==> src/rtl/mult_pkg.sv <==
// rtl/mult_pkg.sv - shared constants and piso_tx state encodings for the 4x4 multiplier datapath
package mult_pkg;

  localparam int DATA_WIDTH = 8;

  localparam logic IDLE_LINE = 1'b1;
  localparam logic START_BIT = 1'b0;
  localparam logic STOP_BIT  = 1'b1;

  typedef enum logic [2:0] {
    ST_IDLE   = 3'd0,
    ST_START  = 3'd1,
    ST_DATA   = 3'd2,
    ST_PARITY = 3'd3,
    ST_STOP   = 3'd4,
    ST_DONE   = 3'd5,
    ST_HOLD   = 3'd6
  } piso_state_t;

endpackage

==> src/rtl/piso_bit_timer.sv <==
// rtl/piso_bit_timer.sv - bit-period timer; bit_tick marks the last cycle of each serial bit
module piso_bit_timer #(
  parameter int CLKS_PER_BIT = 1
) (
  input  logic clk,
  input  logic reset,
  input  logic enable,
  input  logic clear,
  output logic bit_tick
);

  localparam int CW = (CLKS_PER_BIT > 1) ? $clog2(CLKS_PER_BIT) : 1;
  localparam logic [CW-1:0] LAST = CW'(CLKS_PER_BIT - 1);

  logic [CW-1:0] cnt;

  always_ff @(posedge clk) begin
    if (reset || clear) begin
      cnt <= '0;
    end else if (enable) begin
      if (cnt == LAST) cnt <= '0;
      else             cnt <= cnt + 1'b1;
    end
  end

  assign bit_tick = enable && (cnt == LAST);

endmodule

==> src/rtl/piso_tx.sv <==
// rtl/piso_tx.sv - framed serial transmitter for the multiplier product
// Optional even-parity bit after the data bits when PISO_TX_PARITY_EN is defined.
module piso_tx #(
  parameter int DATA_WIDTH   = mult_pkg::DATA_WIDTH,
  parameter int CLKS_PER_BIT = 1,
  parameter int LSB_FIRST    = 1
) (
  input  logic                  clk,
  input  logic                  reset,
  input  logic                  piso_enable,
  input  logic [DATA_WIDTH-1:0] data_in,
  output logic                  serial_out,
  output logic                  busy,
  output logic                  piso_done
);

  import mult_pkg::*;

  localparam int BW = $clog2(DATA_WIDTH);
  localparam logic [BW-1:0] LAST_BIT = BW'(DATA_WIDTH - 1);

  piso_state_t           state;
  logic [DATA_WIDTH-1:0] shreg;
  logic [DATA_WIDTH-1:0] shreg_next;
  logic [BW-1:0]         bit_cnt;
  logic                  out_bit;
  logic                  timer_en;
  logic                  bit_tick;
`ifdef PISO_TX_PARITY_EN
  logic                  parity_bit;
`endif

  // The bit on the line always comes from the outgoing end of the shift register.
  always_comb begin
    out_bit    = 1'b0;
    shreg_next = shreg;
    timer_en   = 1'b0;
    if (LSB_FIRST != 0) begin
      out_bit    = shreg[0];
      shreg_next = {1'b0, shreg[DATA_WIDTH-1:1]};
    end else begin
      out_bit    = shreg[DATA_WIDTH-1];
      shreg_next = {shreg[DATA_WIDTH-2:0], 1'b0};
    end
    timer_en = (state == ST_START) || (state == ST_DATA) ||
               (state == ST_PARITY) || (state == ST_STOP);
  end

  piso_bit_timer #(
    .CLKS_PER_BIT (CLKS_PER_BIT)
  ) u_bit_timer (
    .clk      (clk),
    .reset    (reset),
    .enable   (timer_en),
    .clear    (!timer_en),
    .bit_tick (bit_tick)
  );

  always_ff @(posedge clk) begin
    if (reset) begin
      state      <= ST_IDLE;
      serial_out <= IDLE_LINE;
      busy       <= 1'b0;
      piso_done  <= 1'b0;
      shreg      <= '0;
      bit_cnt    <= '0;
`ifdef PISO_TX_PARITY_EN
      parity_bit <= 1'b0;
`endif
    end else begin
      piso_done <= 1'b0;
      case (state)
        ST_IDLE: begin
          serial_out <= IDLE_LINE;
          busy       <= 1'b0;
          if (piso_enable) begin
            shreg      <= data_in;
            bit_cnt    <= '0;
`ifdef PISO_TX_PARITY_EN
            parity_bit <= ^data_in;
`endif
            serial_out <= START_BIT;
            busy       <= 1'b1;
            state      <= ST_START;
          end
        end
        ST_START: begin
          if (bit_tick) begin
            serial_out <= out_bit;
            shreg      <= shreg_next;
            bit_cnt    <= '0;
            state      <= ST_DATA;
          end
        end
        ST_DATA: begin
          if (bit_tick) begin
            if (bit_cnt == LAST_BIT) begin
`ifdef PISO_TX_PARITY_EN
              serial_out <= parity_bit;
              state      <= ST_PARITY;
`else
              serial_out <= STOP_BIT;
              state      <= ST_STOP;
`endif
            end else begin
              serial_out <= out_bit;
              shreg      <= shreg_next;
              bit_cnt    <= bit_cnt + 1'b1;
            end
          end
        end
`ifdef PISO_TX_PARITY_EN
        ST_PARITY: begin
          if (bit_tick) begin
            serial_out <= STOP_BIT;
            state      <= ST_STOP;
          end
        end
`endif
        ST_STOP: begin
          if (bit_tick) begin
            serial_out <= IDLE_LINE;
            busy       <= 1'b0;
            piso_done  <= 1'b1;
            state      <= ST_DONE;
          end
        end
        ST_DONE: begin
          // Enable already low means the request is over: skip HOLD entirely.
          state <= piso_enable ? ST_HOLD : ST_IDLE;
        end
        ST_HOLD: begin
          if (!piso_enable) state <= ST_IDLE;
        end
        default: begin
          serial_out <= IDLE_LINE;
          busy       <= 1'b0;
          state      <= ST_IDLE;
        end
      endcase
    end
  end

endmodule

==> config.mk <==
export PLATFORM = ihp-sg13g2
export DESIGN_NAME = piso_tx
export DESIGN_NICKNAME = d
export VERILOG_FILES = /design/src/rtl/mult_pkg.sv /design/src/rtl/piso_bit_timer.sv /design/src/rtl/piso_tx.sv
export SDC_FILE = /design/constraint.sdc
export NUM_CORES = 1
export LEC_CHECK = 0
export BUFFER_PORTS_ARGS = -buffer_cell sg13g2_buf_1
export CORE_AREA = 24 24 87 90
export DETAILED_ROUTE_END_ITERATION = 10
export DIE_AREA = 0 0 111 114
export HOLD_SLACK_MARGIN = 0.02
export PLACE_DENSITY = 0.74
export SLEW_MARGIN = 15
export SYNTH_ARGS = -nofsm -noshare
export SYNTH_HDL_FRONTEND = slang
export SYNTH_HIERARCHICAL = 1
export SYNTH_SLANG_ARGS = --single-unit
==> constraint.sdc <==
create_clock -name clk -period 1.4 [get_ports clk]
set_clock_uncertainty 0.1 [all_clocks]
set_input_delay 0.28 -clock clk [delete_from_list [all_inputs] [get_ports clk]]
set_output_delay 0.28 -clock clk [all_outputs]
set_load 0.01 [all_outputs]
== After elaboration in Yosys (flattened, before gate mapping) ==
Index checks and enable logic that the tools add are counted.
Word-level totals
  output and inout bits: 3
  register bits after elaboration: 18
  word-level logic and storage cells: 71
  bits of input ports: 11
Operators by class
  add/subtract/negate cells: 2
  reduce and logical (&&, ||, !) cells: 15
  bitwise logic cells: 4
  mux-type cells: 29
  equal/unequal tests: 14
Operators by type and width (number)
  $mux W3: 11
  $mux W8: 4
  $pmux W8 S3: 1
  $pmux W3 S6: 1
  $eq A3 B3 Y1 const B: 4
  $ne A2 B2 Y1 const B: 6
  $mux W1: 9
  $pmux W3 S3: 1
  $eq A3 B2 Y1 const B: 2
  $reduce_and A6 Y1: 1
  $pmux W1 S5: 1
  $reduce_and A5 Y1: 1
  $logic_or A1 B1 Y1: 4
  $not A1 Y1: 4
  $reduce_and A4 Y1: 1
  $reduce_or A2 Y1: 2
  $reduce_or A4 Y1: 1
  $add A3 B1 Y3 const B: 1
  $eq A3 B1 Y1 const B: 1
  $logic_not A3 Y1: 1
  $pmux W1 S3: 1
  $reduce_bool A3 Y1: 1
  $ne A2 B1 Y1 const B: 1
  $reduce_and A2 Y1: 1
  other kinds (3): 3

== Depth between registers and ports, before layout ==
  depth in word-level cells: 7
  depth in mapped cells: 10
  depth with buffers taken out: 7

== By module ==
Netlist, hierarchy kept.
Modules (own cells, without submodules)
  piso_tx: area an instance 1856.1 um^2, instances 1, cells an instance 112
  piso_bit_timer: area an instance 7.3 um^2, instances 1, cells an instance 1

== Worst setup path before layout ==
Ideal clock, no wire load.
  kind: register to register
  from: reg state[0]
  to: reg shreg[0]
  arrival time: 1.253 ns
  stages on the path, launching flop included: 11
  path slack: -0.075 ns
  path buffers: 4
  cells stage by stage: dfrbpq_1 -> buf_16 -> nor2_2 -> xnor2_1 -> buf_1 -> buf_4 -> nand4_1 -> and2_1 -> buf_2 -> mux2_1 -> nor2b_1
Between the ends
  longest elaborated chain between the ends: 7
  elaborated cells between the ends (all ways): 16
  classes of those cells: eq/ne (8); mux (1); reduce/logical (7)
RTL lines
  start, declared: line piso_tx.sv:22  | piso_state_t state;
  start signal, assigned: line piso_tx.sv:130  | state <= piso_enable ? ST_HOLD : ST_IDLE;
  $eq A3 B1 Y1 or $eq A3 B2 Y1 (tied branches): line piso_tx.sv:45  | timer_en = (state == ST_START) || (state == ST_DATA) ||
  $logic_or A1 B1 Y1 (2 in series): line piso_tx.sv:45
  $logic_or A1 B1 Y1 (*): line piso_tx.sv:46  | (state == ST_PARITY) || (state == ST_STOP);
  net timer_en: line piso_tx.sv:27  | logic timer_en;
  $logic_and A1 B1 Y1 (*): line piso_bit_timer.sv:26  | assign bit_tick = enable && (cnt == LAST);
  net bit_tick: line piso_tx.sv:28  | logic bit_tick;
  $ne A2 B2 Y1 (no line)
  $reduce_and A5 Y1 (no line) (*)
  end signal, assigned: line piso_tx.sv:77  | shreg <= data_in;
  end signal, assigned: line piso_tx.sv:90  | shreg <= shreg_next;
  end signal, assigned: line piso_tx.sv:107  | shreg <= shreg_next;
  end, declared: line piso_tx.sv:23  | logic [DATA_WIDTH-1:0] shreg;
The timed path passes the listed nets; every way through them passes the cells marked *.
A chain may end at the register's enable or synchronous reset.

== Worst setup path after layout ==
  from: reg state[0]
  to: reg shreg[4]
Between the ends
  longest elaborated chain between the ends: 7
  elaborated cells between the ends (all ways): 16
  classes of those cells: eq/ne (8); mux (1); reduce/logical (7)
RTL lines (line)
  $eq A3 B1 Y1 or $eq A3 B2 Y1 (tied branches): piso_tx.sv:45
  $logic_or A1 B1 Y1 (2 in series): piso_tx.sv:45
  $logic_or A1 B1 Y1 (*): piso_tx.sv:46
  net timer_en: piso_tx.sv:27
  $logic_and A1 B1 Y1 (*): piso_bit_timer.sv:26
  $ne A2 B2 Y1 (no line)
  $reduce_and A5 Y1 (no line) (*)
Marks and branches as above.

==> summary.md <==
| Metric | Value |
|---|---|
| Pins Over Slew Limit | 0 |
| CTS tree | built |
| Metal2 WL | ~1600 um |
| Number of I/O pins | 14 |
| Num CTS Buffers | 5 |
| Worst-skew pair later-pin latency | roughly 190 ps |
| Crit-path cells | nor2_2, xnor2_1, and2_1, o21ai_1, and2_2, buf_8, mux2_1, nor2b_1 |
| Worst setup path class | register to register |
| Vias in the first global route | 831 |
| Clk root buf | buf_2 |
| Combinational share of power | 26.4% |
| HP Class | primary input to register |
| R2R cell count | 8 |
| DRC | 0 |
| ANT cells | 0 |
| Cell Int Power | ~0.001 W |
| Critical path's largest stage delay | around 240 ps |
| Worst path required time | 1370 ps |
| Die outline width | approximately 110 um |
| Achievable Freq | 756.3 MHz |
| FP Rows | 16 |
| Area Overhead vs Synth | 14.36% |
| Die Y | ~110 um |
| Final GP Congestion | roughly 0.47 |
| CTS Buffer Depth | 2 |
| DRT Pass-1 Iters | 4 |
| Arrival @ worst endpoint | about 1300 ps |
| Layout cell share with drive strength beyond 1 | 7.843% |
| Max FO, Critical Path | 8 |
| Initial Util | between 40% and 50% |
| Routed Metal4 length | around 170 um |
| Mean Syn Cell Area | about 17 sq um |
| Post-route clock period utilization | between 90% and 100% |
| Synthesis warning total | 4 |
| Worst Setup EP | shreg[4] |
| Pwr Density | about 600 nW/um^2 |
| Dpl cells | 144 |
| Net Sw Frac | between 20 and 25% |
| Iteration-0 DRC count of the detailed router | about 120 |
| Routed wl Metal3 | 1255 um |
| Initial antenna violation count | 0 |
| Final count of hold timing violations | 0 |
| Crit path launch | state[0] |
| Crit path capture type | register |
| Post-Route Utilization | 55.87% |
| Part of the power in registers | about 59% |
| GRT Metal3 Usage | 5.200% |
| Worst R2R End | shreg[4] |
| Final setup fails | 0 |
| PortBufs | 13 |
| Psw | around 0.00029 W |
| Metal4 global-route usage | 0% |
| Tap cell count | 0 |
| Worst-Margin Slew | roughly 210 ps |
| Worst-path clk slew | about 60 ps |
| Slew margin rel. | between 90% and 100% |
| # H-tree levels | 2 |
| Maxcap violations | 0 |
| Clock power frac | about 15% |
| Nets | ~160 |
| R2R Setup Slk | ~78 ps |
| Layer with the highest usage | Metal2 |
| Core Area | between 3000 and 4000 sq um |
| Final min period | between 1000 and 1500 ps |
| Pleak | between 100 and 150 nW |
| Via count | 835 |
| Synthesized instance count | between 100 and 150 |
| All-Layer GR Usage | under 10% |
| Synth Cell Area | roughly 1900 sq um |
| Pin count of the biggest net entering global routing | 9 |
| Final std cells w/o fill | approximately 150 |
| Avg Vias per Cell | 5.458 |
| Slowest CP cell | dfrbpq_2 |
| Detailed Route WL | between 3000 and 4000 um |
| Global-route wire length before repair | 4881 um |
| Post-DP HPWL | 2421 um |
| Die area | 12650 sq um |
| Grt ovf | 0 |
| Reg2Reg Launch Point | state[0] |
| Clock sinks | 17 |
| GR Metal2 Demand/Resource | roughly a tenth |
| Outcome | completed |
| Setup crit start kind | register |
| Max-fanout violation count | 0 |
| Final hold slack | between 150 and 200 ps |
| Detail Route Antenna Nets | 0 |
| Peak supply drop | slightly above 0.005 V |
| Wirelength per Cell | ~20 um |
-- metrics by stage --
stage / instance area (sq um) / TNS (ps) / total power [W] / setup WS, ps
final: 2125 / 0 / 0.001276 / 77.69
after CTS: 2112 / 0 / 0.001279 / 45.93
after floorplan: 1981 / 0 / 0.001035 / 10.74
after global routing: 2125 / -155.3 / 0.001344 / -29.54
after global placement: 2050 / 0 / 0.001076 / 121.6
after detailed placement: 2050 / 0 / 0.001088 / 95.55
-- what timing repair did --
action | in CTS | in global routing
resized for setup | 0 | 3
endpoints found under the hold margin | 0 | 0
hold buffers | 0 | 0
setup endpoints to repair | 0 | 11
setup buffers | 0 | 1
-- area by class of cell --
cell class / count / area [sq um]
Inverter: 3 / 16.33
Fill cell: 207 / 1678
Clock inverter: 3 / 16.33
Multi-Input combinational cell: 83 / 887.2
Sequential cell: 17 / 834.6
Timing Repair Buffer: 25 / 201.4
Tie cell: 17 / 123.4
Clock buffer: 5 / 45.36
-- worst max-delay path, delay by kind of cell (launching register included) --
kind / cells / cell delay, ps
buffers and inverters: 1 / 90
AOI/OAI and AO/OA: 1 / 130
and+or+nand+nor: 4 / 380
muxes: 1 / 160
xor gates and xnor gates: 1 / 100
DFF: 1 / 240
-- registers in the layout, summed over array words and instances (netlist names) --
register / count
bit_cnt: 3
piso_done: 1
busy: 1
serial_out: 1
shreg: 8
state: 3
-- power groups by stage --
stage	Sequential [W]	Clock [W]	Combinational (W)
2_1_floorplan	0.000757	0	0.000278
3_3_place_gp	0.000759	0	0.000317
3_5_place_dp	0.000761	0	0.000327
4_1_cts	0.000749	0.000202	0.000328
5_1_grt	0.000753	0.000221	0.000369
6_report	0.000749	0.000191	0.000336
-- cell usage in the layout, fill, tap and decap left out, types with 3 or more instances in the layout --
cell type  instances
inv_1              6
nand3_1            5
or2_1              3
buf_2              7
nor2b_1            9
buf_1             22
a21oi_1           12
nor3_1             6
nand2_1            6
o21ai_1            6
mux2_1            15
nor2_1            10
tiehi             17
dfrbpq_1          16
-- per-layer routing --
layer	vias to the layer above	part of all wire (%)
Metal1	458	-
Metal2	347	53
Metal3	30	41
Metal4	0	5.6
Metal5	-	0
-- worst min path at each step --
stage / start / depth (start not counted) / end
after floorplan: shreg[7] / 2 / shreg[7]
after global placement: shreg[7] / 2 / shreg[7]
after detailed placement: shreg[7] / 2 / shreg[7]
after CTS: reset / 2 / state[2]
after global routing: reset / 2 / state[2]
final: reset / 2 / state[2]
No activity file was read; power rests on OpenSTA's default activity.
